[config.mk]
export PLATFORM = ihp-sg13g2
export DESIGN_NAME = mealy_decoder_flat
export DESIGN_NICKNAME = d
export VERILOG_FILES = /design/src/rtl/mealy_decoder_pkg.sv /design/src/rtl/mealy_decoder_if.sv /design/src/rtl/mealy_dec_core.sv /design/src/rtl/mealy_decoder.sv /design/src/flat_wrapper.sv
export SDC_FILE = /design/constraint.sdc
export NUM_CORES = 1
export LEC_CHECK = 0
export BUFFER_PORTS_ARGS = -buffer_cell sg13g2_buf_4
export CAP_MARGIN = 25
export CORE_AREA = 20 20 83 86
export CTS_BUF_LIST = sg13g2_buf_2 sg13g2_buf_4 sg13g2_buf_8
export DETAILED_ROUTE_END_ITERATION = 10
export DIE_AREA = 0 0 103 106
export MAX_ROUTING_LAYER = Metal4
export PLACE_DENSITY = 0.7
export SYNTH_ARGS = -nofsm -noshare
export SYNTH_HDL_FRONTEND = slang
export SYNTH_SLANG_ARGS = --single-unit
[constraint.sdc]
create_clock -name clk -period 1.3 [get_ports clk]
set_input_delay 0.195 -clock clk [delete_from_list [all_inputs] [get_ports clk]]
set_output_delay 0.195 -clock clk [all_outputs]
set_load 0.05 [all_outputs]
[src/rtl/mealy_decoder_pkg.sv]
// rtl/mealy_decoder_pkg.sv - state encoding and decode function shared with the Mealy serial coder
package mealy_code_pkg;

  typedef enum logic [1:0] {
    D0 = 2'b00,
    D1 = 2'b01,
    D2 = 2'b10,
    D3 = 2'b11
  } state_t;

  typedef struct packed {
    state_t next_state;
    logic   dbit;
  } dec_t;

  // Inverse of the coder: every (state, din) pair is legal, so no error state exists.
  function automatic dec_t mealy_decode(input state_t state, input logic din);
    dec_t r;
    case (state)
      D0:      begin r.next_state = din ? D0 : D1; r.dbit =  din; end
      D1:      begin r.next_state = din ? D2 : D3; r.dbit = ~din; end
      D2:      begin r.next_state = din ? D0 : D1; r.dbit = ~din; end
      default: begin r.next_state = din ? D2 : D3; r.dbit =  din; end
    endcase
    return r;
  endfunction

endpackage

[src/rtl/mealy_decoder_if.sv]
// rtl/mealy_decoder_if.sv - coded-bit input and decoded bit/word outputs of the Mealy decoder
interface mealy_decoder_if #(
  parameter int WIDTH = 8
);
  logic             clr;
  logic             din;
  logic             din_vld;
  logic             bit_out;
  logic             bit_vld;
  logic [WIDTH-1:0] word_out;
  logic             word_vld;
  logic             par_err;

  modport master (
    output clr, din, din_vld,
    input  bit_out, bit_vld, word_out, word_vld, par_err
  );

  modport slave (
    input  clr, din, din_vld,
    output bit_out, bit_vld, word_out, word_vld, par_err
  );
endinterface

[src/rtl/mealy_dec_core.sv]
// rtl/mealy_dec_core.sv - 4-state decoder FSM tracking the coder, with registered bit_out/bit_vld
module mealy_dec_core
  import mealy_code_pkg::*;
(
  input  logic clk,
  input  logic rst,
  input  logic clr,
  input  logic din,
  input  logic din_vld,
  output logic accept,
  output logic dec_bit,
  output logic bit_out,
  output logic bit_vld
);

  state_t state;
  state_t state_nxt;
  dec_t   dec;

  always_comb begin
    dec       = mealy_decode(state, din);
    accept    = din_vld & ~clr;
    dec_bit   = dec.dbit;
    state_nxt = state;
    if (clr) begin
      state_nxt = D0;
    end else if (din_vld) begin
      state_nxt = dec.next_state;
    end
  end

  always_ff @(posedge clk or posedge rst) begin
    if (rst) begin
      state   <= D0;
      bit_out <= 1'b0;
      bit_vld <= 1'b0;
    end else begin
      state   <= state_nxt;
      bit_vld <= accept;
      if (accept) begin
        bit_out <= dec.dbit;
      end
    end
  end

endmodule

[src/rtl/mealy_decoder.sv]
// rtl/mealy_decoder.sv - Mealy serial decoder with LSB-first word packing
// Optional PARITY_CHK_EN: frames carry a trailing even-parity bit checked into par_err.
module mealy_decoder
  import mealy_code_pkg::*;
#(
  parameter int WIDTH = 8
) (
  input logic             clk,
  input logic             rst,
  mealy_decoder_if.slave  bus
);

`ifdef PARITY_CHK_EN
  localparam int FRAME = WIDTH + 1;
`else
  localparam int FRAME = WIDTH;
`endif
  localparam int CNT_W = $clog2(FRAME);

  logic             accept;
  logic             dec_bit;
  logic             last;
  logic [CNT_W-1:0] cnt;
  logic [WIDTH-1:0] shreg;

  mealy_dec_core u_core (
    .clk     (clk),
    .rst     (rst),
    .clr     (bus.clr),
    .din     (bus.din),
    .din_vld (bus.din_vld),
    .accept  (accept),
    .dec_bit (dec_bit),
    .bit_out (bus.bit_out),
    .bit_vld (bus.bit_vld)
  );

  assign last = (cnt == CNT_W'(FRAME - 1));

`ifdef PARITY_CHK_EN
  logic par_q;
  assign bus.par_err = par_q;
`else
  assign bus.par_err = 1'b0;
`endif

  // Bits enter at the MSB and shift down, so after WIDTH bits the first one sits at index 0.
  always_ff @(posedge clk or posedge rst) begin
    if (rst) begin
      cnt          <= '0;
      shreg        <= '0;
      bus.word_out <= '0;
      bus.word_vld <= 1'b0;
`ifdef PARITY_CHK_EN
      par_q        <= 1'b0;
`endif
    end else begin
      bus.word_vld <= 1'b0;
`ifdef PARITY_CHK_EN
      par_q        <= 1'b0;
`endif
      if (bus.clr) begin
        cnt <= '0;
      end else if (accept) begin
        cnt <= last ? '0 : cnt + 1'b1;
`ifdef PARITY_CHK_EN
        if (last) begin
          bus.word_out <= shreg;
          bus.word_vld <= 1'b1;
          par_q        <= (^shreg) ^ dec_bit;
        end else begin
          shreg <= {dec_bit, shreg[WIDTH-1:1]};
        end
`else
        shreg <= {dec_bit, shreg[WIDTH-1:1]};
        if (last) begin
          bus.word_out <= {dec_bit, shreg[WIDTH-1:1]};
          bus.word_vld <= 1'b1;
        end
`endif
      end
    end
  end

endmodule

[src/flat_wrapper.sv]
// flat-port wrapper written by rule: the top's interface ports become plain ports
module mealy_decoder_flat import mealy_code_pkg::*;
#(
  parameter int WIDTH = 8
)
  (clk, rst, bus_clr, bus_din, bus_din_vld, bus_bit_out, bus_bit_vld, bus_word_out, bus_word_vld, bus_par_err);
  mealy_decoder_if #(.WIDTH(WIDTH)) bus_i ();
  input logic clk;
  input logic rst;
  input wire logic [$bits(bus_i.clr)-1:0] bus_clr;
  input wire logic [$bits(bus_i.din)-1:0] bus_din;
  input wire logic [$bits(bus_i.din_vld)-1:0] bus_din_vld;
  output wire logic [$bits(bus_i.bit_out)-1:0] bus_bit_out;
  output wire logic [$bits(bus_i.bit_vld)-1:0] bus_bit_vld;
  output wire logic [$bits(bus_i.word_out)-1:0] bus_word_out;
  output wire logic [$bits(bus_i.word_vld)-1:0] bus_word_vld;
  output wire logic [$bits(bus_i.par_err)-1:0] bus_par_err;
  assign bus_i.clr = bus_clr;
  assign bus_i.din = bus_din;
  assign bus_i.din_vld = bus_din_vld;
  assign bus_bit_out = bus_i.bit_out;
  assign bus_bit_vld = bus_i.bit_vld;
  assign bus_word_out = bus_i.word_out;
  assign bus_word_vld = bus_i.word_vld;
  assign bus_par_err = bus_i.par_err;
  mealy_decoder #(.WIDTH(WIDTH)) u_core (.clk(clk), .rst(rst), .bus(bus_i));
endmodule
== Word level (Yosys, flattened, before mapping) ==
Index checks and enable logic that the tools add are counted.
Widths: inputs -> output; s select.

* Flip-flop bits (word level): 24
* Bits in latches: 0
* Memory bits (writable): 0
* Bits in read-only memories: 0
* Input port bits: 5
* Output and inout bits: 12
* Logic and storage cells: 30
* Memories kept: 0

* Add/sub/neg operators: 1
* Multipliers: 0
* Div/mod/pow operators: 0
* $lt $le $gt $ge: 0
* Eq/ne operators: 3
* Shifts and indexed selects: 0
* Muxes and demuxes: 11
* Bitwise operators: 3
* Reduce and logical (&&, ||, !) cells: 5

{| class="wikitable"
|+ Operators by type and width
! cell !! count
|-
| $mux 3 || 3
|-
| $pmux 3 s3 || 1
|-
| $mux 1 || 5
|-
| $mux 2 || 2
|-
| $reduce_bool 2->1 || 2
|-
| $add 3x1->3 const B || 1
|-
| $eq 3x3->1 const B || 1
|-
| $reduce_and 3->1 || 1
|-
| $eq 2x1->1 const B || 1
|-
| $eq 2x2->1 const B || 1
|-
| $logic_not 2->1 || 1
|-
| $not 1->1 || 2
|-
| $reduce_and 2->1 || 1
|-
| $and 1x1->1 || 1
|}

== Depth between registers and ports, before layout ==
Gate-level depths: netlist of the first run.

* Depth in word-level cells: 4
* Gate-level depth with buffers: 5
* Mapped depth without buffers: 3

== Cells and area by module ==
Synthesis of the first run repeated with hierarchy kept, for this count alone.

* Cells, all modules: 65
* Area total of the unflattened synthesis: 1,674.7 µm²

{| class="wikitable"
|+ By module, submodules not included
! module !! instances !! cells each !! area an instance (µm²) !! sequential area each (µm²)
|-
| mealy_decoder || 1 || 50 || 1,368.1 || 930.8
|-
| mealy_dec_core || 1 || 15 || 306.6 || 196.0
|}

== Worst setup path before layout of the first run ==
No wires, ideal clock.

* Path type: input-to-reg
* From: input port bus_din_vld
* To: register u_core.bus.word_out[6] (netlist name)
* Setup time: 124 ps
* Arrival time: 790 ps
* Data required time: 1,176 ps
* Setup slack: 387 ps
* Cell stages on the path: 5
* Path buffers: 2
* Path through: nor2b_2 > buf_8 > and4_1 > buf_8 > mux2_1

* Word-level cells in the longest chain between the ends: 2

{| class="wikitable"
|+ RTL lines
! element !! line !! RTL
|-
| start: declaration || flat_wrapper.sv:12 || <nowiki>input wire logic [$bits(bus_i.din_vld)-1:0] bus_din_vld;</nowiki>
|-
| $and 1x1->1 || mealy_dec_core.sv:22 || <nowiki>accept = din_vld & ~clr;</nowiki>
|-
| named net u_core.accept || mealy_decoder.sv:20 || <nowiki>logic accept;</nowiki>
|-
| $reduce_and 3->1 (no source line) || - ||
|}

The timed path passes the listed nets, and every way through them passes these cells.
A chain may end at the register's enable or synchronous reset.

== Worst setup path after layout of the first run ==
* From: register u_core.cnt[1]
* To: register u_core.bus.word_out[1] (netlist name)

* Word-level cells in the longest chain between the ends: 2

{| class="wikitable"
|+ RTL lines
! element !! line !! RTL
|-
| start: declaration || mealy_decoder.sv:23 || <nowiki>logic [CNT_W-1:0] cnt;</nowiki>
|-
| start signal: assignment || mealy_decoder.sv:65 || <nowiki>cnt <= last ? '0 : cnt + 1'b1;</nowiki>
|-
| $eq 3x3->1 || mealy_decoder.sv:38 || <nowiki>assign last = (cnt == CNT_W'(FRAME - 1));</nowiki>
|-
| $reduce_and 3->1 (no source line) || - ||
|}

Every way passes these cells.

==> metrics.md, run 1 <==
| Metric | Value |
|---|---|
| # rows | `16` |
| Critical path arrival | `0.93 ns` |
| Hpwl dp | `1600 µm` |
| Ranking of synthesized cells by area | `dfrbpq_1, mux2_1, mux2_2` |
| Global-route wire length before repair | `3480 µm` |
| Die span in x | `103 µm` |
| Part of the power in combinational logic | `under 10%` |
| Post-synthesis sequential area ratio | `66.7%` |
| Reg-to-reg slack, setup | `about 0.45 ns` |
| Fin crit share | `65.2%` |
| Max incr delay on CP | `around 0.22 ns` |
| Fill count | `roughly 210` |
| Synth Register Bits | `22` |
| Routed vias | `485` |
| WL Metal4 | `0 µm` |
| Final hold slack | `0.140 ns` |
| Outcome | `completed` |
| Pin count of the biggest net entering global routing | `9` |
| Largest family of logic cells by synthesized area | `multiplexers` |
| Cell-internal power | `1.21 mW` |
| YS warnings | `1` |
| Fin nets | `slightly below 90` |
| Clock Skews | `~0.0062 ns` |
| Avg Cell Area, Syn | `26.9 µm²` |
| Routed wire length per instance | `25.6 µm` |
| # placed instances | `77` |
| Area delta synth->final | `15.9%` |
| Cells after Synth | `60` |
| Reg power frac | `about three quarters` |
| Final Non-Filler Cells | `84` |
| Max cap viols | `0` |
| Pwr/cell area | `775 nW/µm²` |
| Count leader, synth | `dfrbpq_1` |
| Clock tree buffer depth | `2` |
| WL final | `2150 µm` |
| Post-synth top area share | `66.7%` |
| Post-CTS resize count | `0` |
| Post-placement setup slack | `0.253 ns` |
| Setup slack after layout | `0.452 ns` |
| Min cycle time layout | `0.848 ns` |
| Hold_buf cts | `0` |
| ANT cells | `0` |
| Leak | `129 nW` |
| Max-fanout violation count | `0` |
| Synthesized-area fraction occupied by and/or/nand/nor cells | `5.95%` |
| Die height | `roughly 110 µm` |
| Post-route ant nets | `0` |
| Layout cell share with drive strength beyond 1 | `34.5%` |
| PortBufs | `15` |
| Worst-path cell chain | `and4_1, buf_2, mux2_1` |
| Fin. Hold Viols | `0` |
| RSZ-0062 raised after global routing | `no` |
| Final Slew Violations | `0` |
| Postcts setup bufs | `0` |
| Total Routing Usage GR | `roughly 4.4%` |
| Top post-synthesis cells by count | `dfrbpq_1, mux2_1, mux2_2` |
| Vias in the first global route | `approximately 560` |
| Crit path max fanout | `8` |
| Mux contribution to synthesized area | `17.6%` |
| Xor/xnor share of the synthesized area | `4.49%` |
| Mapped Nets | `65` |
| Synth area leader | `dfrbpq_1` |
| Cell area after synthesis | `1620 µm²` |
| GP Congestion | `0.622` |
| Metal2 wire length | `1070 µm` |
| TritonRoute pass-1 iters | `3` |
| Latest clock arrival within the worst-skew pair | `approximately 0.20 ns` |
| HP Class | `input pin to flip-flop` |
| Gr ovfl total | `0` |
| Reg clk slew, reported paths | `approximately 0.070 ns` |
| Clock Power Share | `approximately 15%` |
| Main synth FF type | `dfrbpq_1` |
| Relative slew slack | `a little over 90%` |
| Total negative slack | `0 ns` |
| VDD IR-drop max | `between 3000 and 4000 µV` |
| Worst-Margin Slew | `0.201 ns` |
| # IOs | `17` |
| Clock sink total | `22` |
| Top Family by Delay on Critical Path | `flip-flops` |
| Setup crit end kind | `flip-flop` |
| Clk root buf | `buf_2` |
| Worst EP required | `1.38 ns` |
| Die area | `10900 µm²` |
| Drt drc | `0` |
| Area of the core | `3770 µm²` |
| Initial Util | `42.8%` |
| Startpoint types | `flip-flop` |
| Metal3 Wirelength | `1080 µm` |
| Post-layout util | `between 40% and 50%` |
| Post-synthesis compound-gate area fraction | `under 10%` |
| Net Sw Frac | `16.4%` |
| CTS tree | `done` |
| Netlist cell types | `17` |
| Worst Setup Path Type | `flip-flop to flip-flop` |
| Final Setup Violations | `0` |
| DR vias/cell | `5.77` |
| Initial antenna violation count | `0` |
| Bufs and invs on worst path | `1` |
| CP max-delay cell | `dfrbpq_1` |
| Htree depth | `2` |
| N_taps | `0` |
| Achievable frequency | `1180 MHz` |
| Clock buffers created by TritonCTS | `5` |
| Net Sw Power | `around 240 µW` |
| Initial DRC Count | `12` |
## sequential cells by signal, summed over array words and instances, names as in the netlist
name                   cells
u_core.bus.word_out        8
u_core.shreg               6
u_core.cnt                 3
u_core.u_core.state        2
u_core.bus.word_vld        1
u_core.u_core.bit_out      1
u_core.u_core.bit_vld      1
## power by group through the flow
stage / registers (mW) / clock network (mW) / logic (mW)
2_1_floorplan: 1.11 / 0 / 0.0962
3_5_place_dp: 1.11 / 0 / 0.144
4_1_cts: 1.09 / 0.229 / 0.144
3_3_place_gp: 1.11 / 0 / 0.141
5_1_grt: 1.10 / 0.250 / 0.152
6_report: 1.09 / 0.220 / 0.141
## final timing paths
check / cells after the start / start / to
setup / recovery: 3 / u_core.cnt[1]$_DFFE_PP0P_ / u_core.bus.word_out[1]$_DFFE_PP0P_
hold / removal: 2 / bus_clr / u_core.u_core.state[1]$_DFFE_PP0P_
setup reg to reg: 3 / u_core.cnt[1]$_DFFE_PP0P_ / u_core.bus.word_out[1]$_DFFE_PP0P_
hold reg to reg: 2 / u_core.u_core.state[1]$_DFFE_PP0P_ / u_core.u_core.state[1]$_DFFE_PP0P_
max in group asynchronous: 3 / rst / u_core.shreg[1]$_DFFE_PP0P_
min in group asynchronous: 2 / rst / u_core.shreg[6]$_DFFE_PP0P_
## cells by family after synthesis
logic type / after synthesis
buffers and inverters: 4
XOR/XNOR: 5
flip-flops: 22
other: 1
AND/OR/NAND/NOR: 11
multiplexers: 15
AO/OA/AOI/OAI: 2
## final cells by class
type	count	area (µm²)	area share, %
multi-input cells	33	472	25.2
flip-flops and latches	22	1080	57.5
inverters	1	5.44	0.290
clock inverters	2	10.9	0.581
tie cells	1	7.26	0.387
clock buffers	5	45.4	2.42
repair buffers	20	256	13.6
## layout by cell type, fill, tap and decap left out
| cell type | netlist | routed |
|---|---|---|
| mux2_1 | 8 | 8 |
| buf_2 | 0 | 6 |
| mux2_2 | 7 | 7 |
| o21ai_1 | 1 | 1 |
| nand2_1 | 3 | 3 |
| tielo | 1 | 1 |
| nand3_1 | 1 | 1 |
| inv_1 | 1 | 3 |
| buf_4 | 0 | 15 |
| nand2b_1 | 1 | 1 |
| xnor2_1 | 3 | 3 |
| and4_1 | 1 | 1 |
| xor2_1 | 2 | 2 |
| nor2b_2 | 1 | 1 |
| dfrbpq_1 | 22 | 22 |
| buf_1 | 1 | 4 |
| nor2_1 | 4 | 4 |
| a21oi_1 | 1 | 1 |
## layer usage
metal,global-route usage [%],vias up,share of wire (%)
Metal5,-,-,0
Metal3,5.66,0,50
Metal2,6.90,221,50
Metal4,0,0,0
Metal1,-,264,-
## per-stage QoR
stage                     power (mW)  cell area [µm²]
final                           1.45             1870
after global routing            1.50             1870
after CTS                       1.47             1870
after detailed placement        1.25             1820
after global placement          1.25             1820
after floorplan                 1.21             1620
(Power assumes the default switching activity.)
==> run 2, diff against run 1 <==
==> constraint.sdc (replaced) <==
create_clock -name clk -period 0.8 [get_ports clk]
set_input_delay 0.12 -clock clk [delete_from_list [all_inputs] [get_ports clk]]
set_output_delay 0.12 -clock clk [all_outputs]
set_load 0.05 [all_outputs]
==> run 2 against run 1 <==
  * Power is 63% higher
  * Critical path depth stayed put
  * Clock skew is 0.0031 ns lower
  * Fmax is 12% higher
  * First-iteration DRC count is 42% higher
  * Design area is 3.0% higher
  * Core utilization is 1.5 points higher
  * Sequential power is 62% higher
  * Clock power is 60% higher
  * Cell count is 6.0% higher
  * Non-clock buffer count is 5 higher
==> metrics.md, run 2 (synthesized netlist as in run 1, its figures left out) <==
| Metric | Value |
|---|---|
| CTS tree | `done` |
| # rows | `16 (unchanged)` |
| Drt drc | `0 (unchanged)` |
| Total negative slack | `0 ns (unchanged)` |
| Reg power frac | `75.0% (about the same)` |
| Setup crit end kind | `flip-flop` |
| Max cap viols | `0 (unchanged)` |
| N_taps | `0 (unchanged)` |
| Die area | `10900 µm² (unchanged)` |
| ANT cells | `0 (unchanged)` |
| Htree depth | `2 (unchanged)` |
| Vias in the first global route | `547 (-1.4%)` |
| Clock Power Share | `14.9% (-0.3 points)` |
| Clock buffers created by TritonCTS | `5 (unchanged)` |
| Total Routing Usage GR | `4.60% (+0.24 points)` |
| Net Sw Frac | `16.4% (-0.024 points)` |
| Largest register FFs | `8 (unchanged)` |
| Pin count of the biggest net entering global routing | `9 (unchanged)` |
| Initial DRC Count | `17 (+5)` |
| Hold Path Depth | `4 (+2)` |
| Critical path arrival | `0.84 ns (-0.09 ns)` |
| Initial antenna violation count | `0 (unchanged)` |
| Clk root buf | `buf_2` |
| Reg clk slew, reported paths | `0.06 ns (about the same)` |
| Die span in x | `103 µm (unchanged)` |
| Die height | `106 µm (unchanged)` |
| Worst R2R Start | `u_core.cnt[2]$_DFFE_PP0P_` |
| Hold Crit Endpoint | `u_core.u_core.state[0]$_DFFE_PP0P_` |
| Biggest register | `u_core.bus.word_out` |
| FF-to-FF End | `u_core.bus.word_out[5]$_DFFE_PP0P_` |
| Clock Skews | `0.00310 ns (-0.00308 ns)` |
| Leak | `127 nW (-1.7%)` |
| TritonRoute pass-1 iters | `3 (unchanged)` |
| Most frequent cells in the layout | `dfrbpq_1, buf_4, mux2_1` |
| # placed instances | `82 (+6.5%)` |
| GP Congestion | `0.613 (-1.5%)` |
| Cell-internal power | `1.98 mW (+63%)` |
| Hold_buf cts | `0 (unchanged)` |
| Routed vias | `480 (-1.0%)` |
| Hold Path Origin | `bus_din` |
| Fin. Hold Viols | `0 (unchanged)` |
| Clock sink total | `22 (unchanged)` |
| Achievable frequency | `1320 MHz (+12%)` |
| Metal3 Wirelength | `947 µm (-12%)` |
| Crit path max fanout | `8 (unchanged)` |
| Routed wire length per instance | `24.9 µm (-2.7%)` |
| Worst EP required | `0.88 ns (-0.50 ns)` |
| Post-CTS resize count | `0 (unchanged)` |
| Outcome | `completed` |
| Post-route ant nets | `0 (unchanged)` |
| VDD IR-drop max | `3390 µV (-12%)` |
| Worst-Margin Slew | `0.235 ns (+0.0341 ns)` |
| Startpoint types | `flip-flop` |
| # IOs | `17 (unchanged)` |
| Largest regs | `u_core.bus.word_out: 8 flops, u_core.shreg: 6 flops, u_core.cnt: 3 flops` |
| Reg-to-reg slack, setup | `0.04 ns (-0.41 ns)` |
| Worst Setup Path Type | `flip-flop to flip-flop` |
| Part of the power in combinational logic | `10.1% (+0.4 points)` |
| Final Slew Violations | `0 (unchanged)` |
| Max-fanout violation count | `0 (unchanged)` |
| Fin nets | `94 (+5.6%)` |
| Area of the core | `3770 µm² (unchanged)` |
| Net Sw Power | `387 µW (+63%)` |
| Area delta synth->final | `19.4%` |
| Initial Util | `42.8% (unchanged)` |
| Min cycle time layout | `0.756 ns (-0.0916 ns)` |
| Layout cell share with drive strength beyond 1 | `36.0% (+1.4 points)` |
| WL Metal4 | `0 µm (unchanged)` |
| Gr ovfl total | `0 (unchanged)` |
| Final Setup Violations | `0 (unchanged)` |
| Fin crit share | `94.5% (+29 points)` |
| RSZ-0062 raised after global routing | `no` |
| Hpwl dp | `1700 µm (+6.2%)` |
| Relative slew slack | `90.6% (-1.4 points)` |
| Commonest non-fill, non-tap cell in the layout | `dfrbpq_1` |
| HP Class | `input pin to flip-flop` |
| Global-route wire length before repair | `3640 µm (+4.4%)` |
| R2r worst-path depth | `3 (unchanged)` |
| Clock tree buffer depth | `2 (unchanged)` |
| Final Non-Filler Cells | `89 (+6.0%)` |
| Metal2 wire length | `1270 µm (+18%)` |
| Pwr/cell area | `1230 nW/µm² (+58%)` |
| DR vias/cell | `5.39 (-6.6%)` |
| Postcts setup bufs | `0 (unchanged)` |
| WL final | `2220 µm (+3.1%)` |
| PortBufs | `15 (unchanged)` |
| Latest clock arrival within the worst-skew pair | `0.19 ns (about the same)` |
[run 2: cell type report]
type                    count  area [µm²]
repair buffers             25         310
multi-input cells          33         472
clock buffers               5        45.4
tie cells                   1        7.26
flip-flops and latches     22        1080
inverters                   1        5.44
clock inverters             2        10.9
fillers                   215        1840
[run 2: per-stage QoR]
stage	power (mW)	hold slack, ns	instance area [µm²]	worst slack [ns]	utilization (%)
CTS	2.39	0.144	1930	0.0142	51.1
global route	2.45	0.152	1930	0.00712	51.2
detailed placement	2.05	0.309	1870	-0.0386	49.6
global placement	2.03	0.299	1870	-0.0215	49.6
floorplan	1.96	0.173	1620	-0.0127	-
finish	2.37	0.150	1930	0.0441	51.2
[run 2: how the worst max path moves through the flow]
stage | endpoint | slack (ns) | startpoint
after floorplan | u_core.bus.word_out[6]$_DFFE_PP0P_ | -0.01 | bus_din_vld
after global placement | u_core.bus.word_out[5]$_DFFE_PP0P_ | -0.02 | bus_din_vld
after detailed placement | u_core.bus.word_out[7]$_DFFE_PP0P_ | -0.04 | bus_din_vld
after CTS | u_core.bus.word_out[5]$_DFFE_PP0P_ | 0.01 | u_core.cnt[2]$_DFFE_PP0P_
after global routing | u_core.bus.word_out[5]$_DFFE_PP0P_ | 0.007 | u_core.cnt[2]$_DFFE_PP0P_
final | u_core.bus.word_out[5]$_DFFE_PP0P_ | 0.04 | u_core.cnt[2]$_DFFE_PP0P_
[run 2: per-layer routing]
layer / track usage (%) / share of wire [%] / up-vias
Metal1: - / - / 273
Metal2: 8.69 / 57 / 207
Metal3: 4.97 / 43 / 0
Metal4: 0 / 0 / 0
Metal5: - / 0 / -
[run 2: power groups by stage]
stage | Combinational (mW) | Clock (mW) | Sequential [mW]
after floorplan | 0.156 | 0 | 1.80
after global placement | 0.237 | 0 | 1.80
after detailed placement | 0.240 | 0 | 1.81
after CTS | 0.241 | 0.367 | 1.78
after global routing | 0.256 | 0.405 | 1.79
final | 0.238 | 0.353 | 1.77
[run 2: critical path, cell delays in order, from the launching register on]
cell	delay, ns
dfrbpq_2	0.21
and4_1	0.18
buf_8	0.10
mux2_1	0.15
==> run 3, diff against run 2 <==
--- a/config.mk
+++ b/config.mk
@@ -12,7 +12,9 @@
 export DETAILED_ROUTE_END_ITERATION = 10
 export DIE_AREA = 0 0 103 106
 export MAX_ROUTING_LAYER = Metal4
-export PLACE_DENSITY = 0.7
+export PLACE_DENSITY = 0.71
+export SETUP_SLACK_MARGIN = 0.1
 export SYNTH_ARGS = -nofsm -noshare
 export SYNTH_HDL_FRONTEND = slang
+export SYNTH_HIERARCHICAL = 1
 export SYNTH_SLANG_ARGS = --single-unit
==> run 3 against run 2 <==
  * The run now ends with setup timing unresolved
  * Global-route usage is essentially flat
  * Core utilization rose by 4.6 points
  * Largest power group unchanged
  * Highest routed layer is now Metal4
  * Sequential share of layout area shrank 2.2 points
  * Non-clock buffer count up 3
  * Synthesized area is 3.6% higher
  * Sequential power increased by 6%
  * Fmax down 8.7%
==> metrics.md, run 3 <==
| Metric | Value |
|---|---|
| Pwr/cell area | `1160 nW/µm² (-5.5%)` |
| GP Congestion | `0.622 (+1.5%)` |
| Clock Skews | `0.00335 ns (+0.000251 ns)` |
| PortBufs | `15 (unchanged)` |
| Vias in the first global route | `593 (+8.4%)` |
| Clk root buf | `buf_2` |
| YS warnings | `5 (+4)` |
| Net Sw Power | `385 µW (-0.57%)` |
| Synth area leader | `dfrbpq_1` |
| Global-route wire length before repair | `3710 µm (+2.0%)` |
| Top Family by Delay on Critical Path | `simple AND/OR/NAND/NOR gates` |
| Setup slack after layout | `-0.0278 ns (-0.0719 ns)` |
| VDD IR-drop max | `5080 µV (+50%)` |
| Fin nets | `102 (+8.5%)` |
| Final Slew Violations | `0 (unchanged)` |
| Final Non-Filler Cells | `96 (+7.9%)` |
| TritonRoute pass-1 iters | `2 (-1)` |
| Fin crit share | `103% (+9.0 points)` |
| # placed instances | `90 (+9.8%)` |
| RSZ-0062 raised after global routing | `yes` |
| Worst EP required | `0.89 ns (about the same)` |
| Metal2 wire length | `1170 µm (-7.7%)` |
| Critical path arrival | `0.92 ns (+0.08 ns)` |
| Fin. Hold Viols | `0 (unchanged)` |
| Routed wire length per instance | `23.6 µm (-5.3%)` |
| Hpwl dp | `1780 µm (+5.1%)` |
| Max cap viols | `0 (unchanged)` |
| Reg clk slew, reported paths | `0.06 ns (about the same)` |
| Initial Util | `44.4% (+1.5 points)` |
| Post-synthesis sequential area ratio | `67.3% (+0.61 points)` |
| Die area | `10900 µm² (unchanged)` |
| Clock tree buffer depth | `2 (unchanged)` |
| Post-layout util | `55.7% (+4.6 points)` |
| Drt drc | `0 (unchanged)` |
| Post-synth top area share | `67.3% (+0.61 points)` |
| Setup crit end kind | `flip-flop` |
| Leak | `120 nW (-5.5%)` |
| Area post-placement | `1990 µm² (+6.4%)` |
| # IOs | `17 (unchanged)` |
| Cells after Synth | `65 (+8.3%)` |
| Min cycle time layout | `0.828 ns (+0.0719 ns)` |
| Main synth FF type | `dfrbpq_1` |
| Commonest non-fill, non-tap cell in the layout | `dfrbpq_1` |
| Gr ovfl total | `0 (unchanged)` |
| Total Routing Usage GR | `4.64% (+0.041 points)` |
| Achievable frequency | `1210 MHz (-8.7%)` |
| Worst Setup Path Type | `flip-flop to flip-flop` |
| Hold_buf cts | `0 (unchanged)` |
| Synth Register Bits | `23 (+4.5%)` |
| Clock sink total | `23 (+4.5%)` |
| Initial antenna violation count | `0 (unchanged)` |
| Most frequent cells in the layout | `dfrbpq_1, mux2_1, buf_4` |
| Biggest register | `u_core/bus.word_out` |
| Reg power frac | `76.7% (+1.7 points)` |
| Crit path max fanout | `2 (-6)` |
| Net Sw Frac | `15.8% (-0.55 points)` |
| HP Class | `input pin to flip-flop` |
| Pin count of the biggest net entering global routing | `8 (-1)` |
| Latest clock arrival within the worst-skew pair | `0.20 ns (about the same)` |
| Layout cell share with drive strength beyond 1 | `30.2% (-5.7 points)` |
| Metal3 Wirelength | `1090 µm (+15%)` |
| Clock buffers created by TritonCTS | `5 (unchanged)` |
| Count leader, synth | `dfrbpq_1` |
| Startpoint types | `flip-flop` |
| Largest regs | `u_core/bus.word_out: 8 flops, u_core/shreg: 7 flops, u_core/cnt: 3 flops` |
| Area of the core | `3770 µm² (unchanged)` |
| Worst-Margin Slew | `0.164 ns (-0.0708 ns)` |
| Bufs and invs on worst path | `1 (unchanged)` |
| Netlist cell types | `17 (unchanged)` |
| CTS tree | `done` |
| Routed vias | `522 (+8.8%)` |
| # rows | `16 (unchanged)` |
| Total chip power | `2.44 mW (+2.9%)` |
| Max incr delay on CP | `0.20 ns (about the same)` |
| Die height | `106 µm (unchanged)` |
| Relative slew slack | `93.5% (+2.8 points)` |
| Die span in x | `103 µm (unchanged)` |
| Mapped Nets | `70 (+7.7%)` |
| CP max-delay cell | `dfrbpq_1` |
| WL Metal4 | `4 µm (+4 µm)` |
| WL final | `2260 µm (+2.2%)` |
| Cell area after synthesis | `1670 µm² (+3.6%)` |
| Ranking of synthesized cells by area | `dfrbpq_1, mux2_1, xnor2_1` |
| ANT cells | `0 (unchanged)` |
| Post-route ant nets | `0 (unchanged)` |
| Max-fanout violation count | `0 (unchanged)` |
| Clock Power Share | `14.3% (-0.6 points)` |
| Final instance area | `2100 µm² (+8.9%)` |
| Initial DRC Count | `7 (-10)` |
| Cell-internal power | `2.05 mW (+3.6%)` |
| N_taps | `0 (unchanged)` |
| Avg Cell Area, Syn | `25.8 µm² (-4.4%)` |
| Largest register FFs | `8 (unchanged)` |
| Area delta synth->final | `25.6%` |
| Top post-synthesis cells by count | `dfrbpq_1, mux2_1, nor2_1, xnor2_1` |
| Final Setup Violations | `8 (+8)` |
| Htree depth | `2 (unchanged)` |
| Failing checks | `setup timing` |
| Outcome | `finished, violations left` |
| Worst-path cell chain | `nand3_1, nor3_2, buf_2, mux2_1` |
| DR vias/cell | `5.44 (+0.82%)` |
| Part of the power in combinational logic | `9.0% (-1.1 points)` |
==> run 3: stage by stage <==
stage / setup WS (ns) / hold WS [ns] / TNS (ns)
final: -0.0278 / 0.126 / -0.177
after global routing: -0.0769 / 0.118 / -0.581
after CTS: -0.0349 / 0.127 / -0.249
after detailed placement: -0.141 / 0.311 / -1.21
after global placement: -0.133 / 0.300 / -1.11
after floorplan: -0.0724 / 0.173 / -0.579
==> run 3: what timing repair did <==
| action | 4_1_cts | 5_1_grt |
|---|---|---|
| setup endpoints to repair | 8 | 17 |
| resized for setup | 2 | 7 |
| setup buffers | 0 | 0 |
| pin swaps | 0 | 2 |
==> run 3: metal layers <==
| metal | up-vias | global-route usage, % | share of wire, % |
|---|---|---|---|
| Metal1 | 295 | - | - |
| Metal2 | 225 | 8.28 | 52 |
| Metal3 | 2 | 5.37 | 48 |
| Metal4 | 0 | 0 | 0.18 |
| Metal5 | - | - | 0 |
==> run 3: cell type report <==
cell class	instances	area (µm²)
clock buffer	5	45.4
clock inverter	1	5.44
fill	202	1670
inverter	3	16.3
multi-input combinational	35	488
sequential	23	1130
tie	1	7.26
timing repair buffer	28	410
==> run 3: cell families (layout without fill, tap and decap cells) <==
| logic type | after synthesis | count (layout) | synth area share (%) |
|---|---|---|---|
| xor gates and xnor gates | 5 | 5 | 4.33 |
| and+or+nand+nor | 12 | 12 | 6.18 |
| other | 1 | 1 | 0.433 |
| DFF | 23 | 23 | 67.3 |
| AOI/OAI and AO/OA | 2 | 2 | 1.08 |
| buffers and inverters | 6 | 37 | 3.36 |
| muxes | 16 | 16 | 17.3 |
==> run 3: worst paths after layout <==
check	startpoint	end	slack, ns	cells past startpoint
worst max-delay path	u_core/cnt[0]$_DFFE_PP0P_	u_core/bus.word_out[6]$_DFFE_PP0P_	-0.03	4
worst min-delay path	bus_din	u_core/u_core/state[0]$_DFFE_PP0P_	0.13	4
worst max register to register	u_core/cnt[0]$_DFFE_PP0P_	u_core/bus.word_out[6]$_DFFE_PP0P_	-0.03	4
worst min register to register	u_core/bus.word_out[0]$_DFFE_PP0P_	u_core/bus.word_out[0]$_DFFE_PP0P_	0.33	1
max in group asynchronous	rst	u_core/shreg[3]$_DFFE_PP0P_	0.38	3
min in group asynchronous	rst	u_core/u_core/state[1]$_DFFE_PP0P_	0.19	2
==> run 3: worst register-to-register path, delay by kind of cell (launching register included) <==
kind | cells | stage delay (ns)
DFF | 1 | 0.20
muxes | 1 | 0.15
and+or+nand+nor | 2 | 0.25
buffers and inverters | 1 | 0.12
==> run 3: power by group through the flow <==
stage / Sequential (mW) / Combinational (mW) / Clock, mW
6_report: 1.87 / 0.220 / 0.348
5_1_grt: 1.88 / 0.239 / 0.403
4_1_cts: 1.87 / 0.222 / 0.363
3_5_place_dp: 1.90 / 0.220 / 0
3_3_place_gp: 1.90 / 0.217 / 0
2_1_floorplan: 1.89 / 0.130 / 0
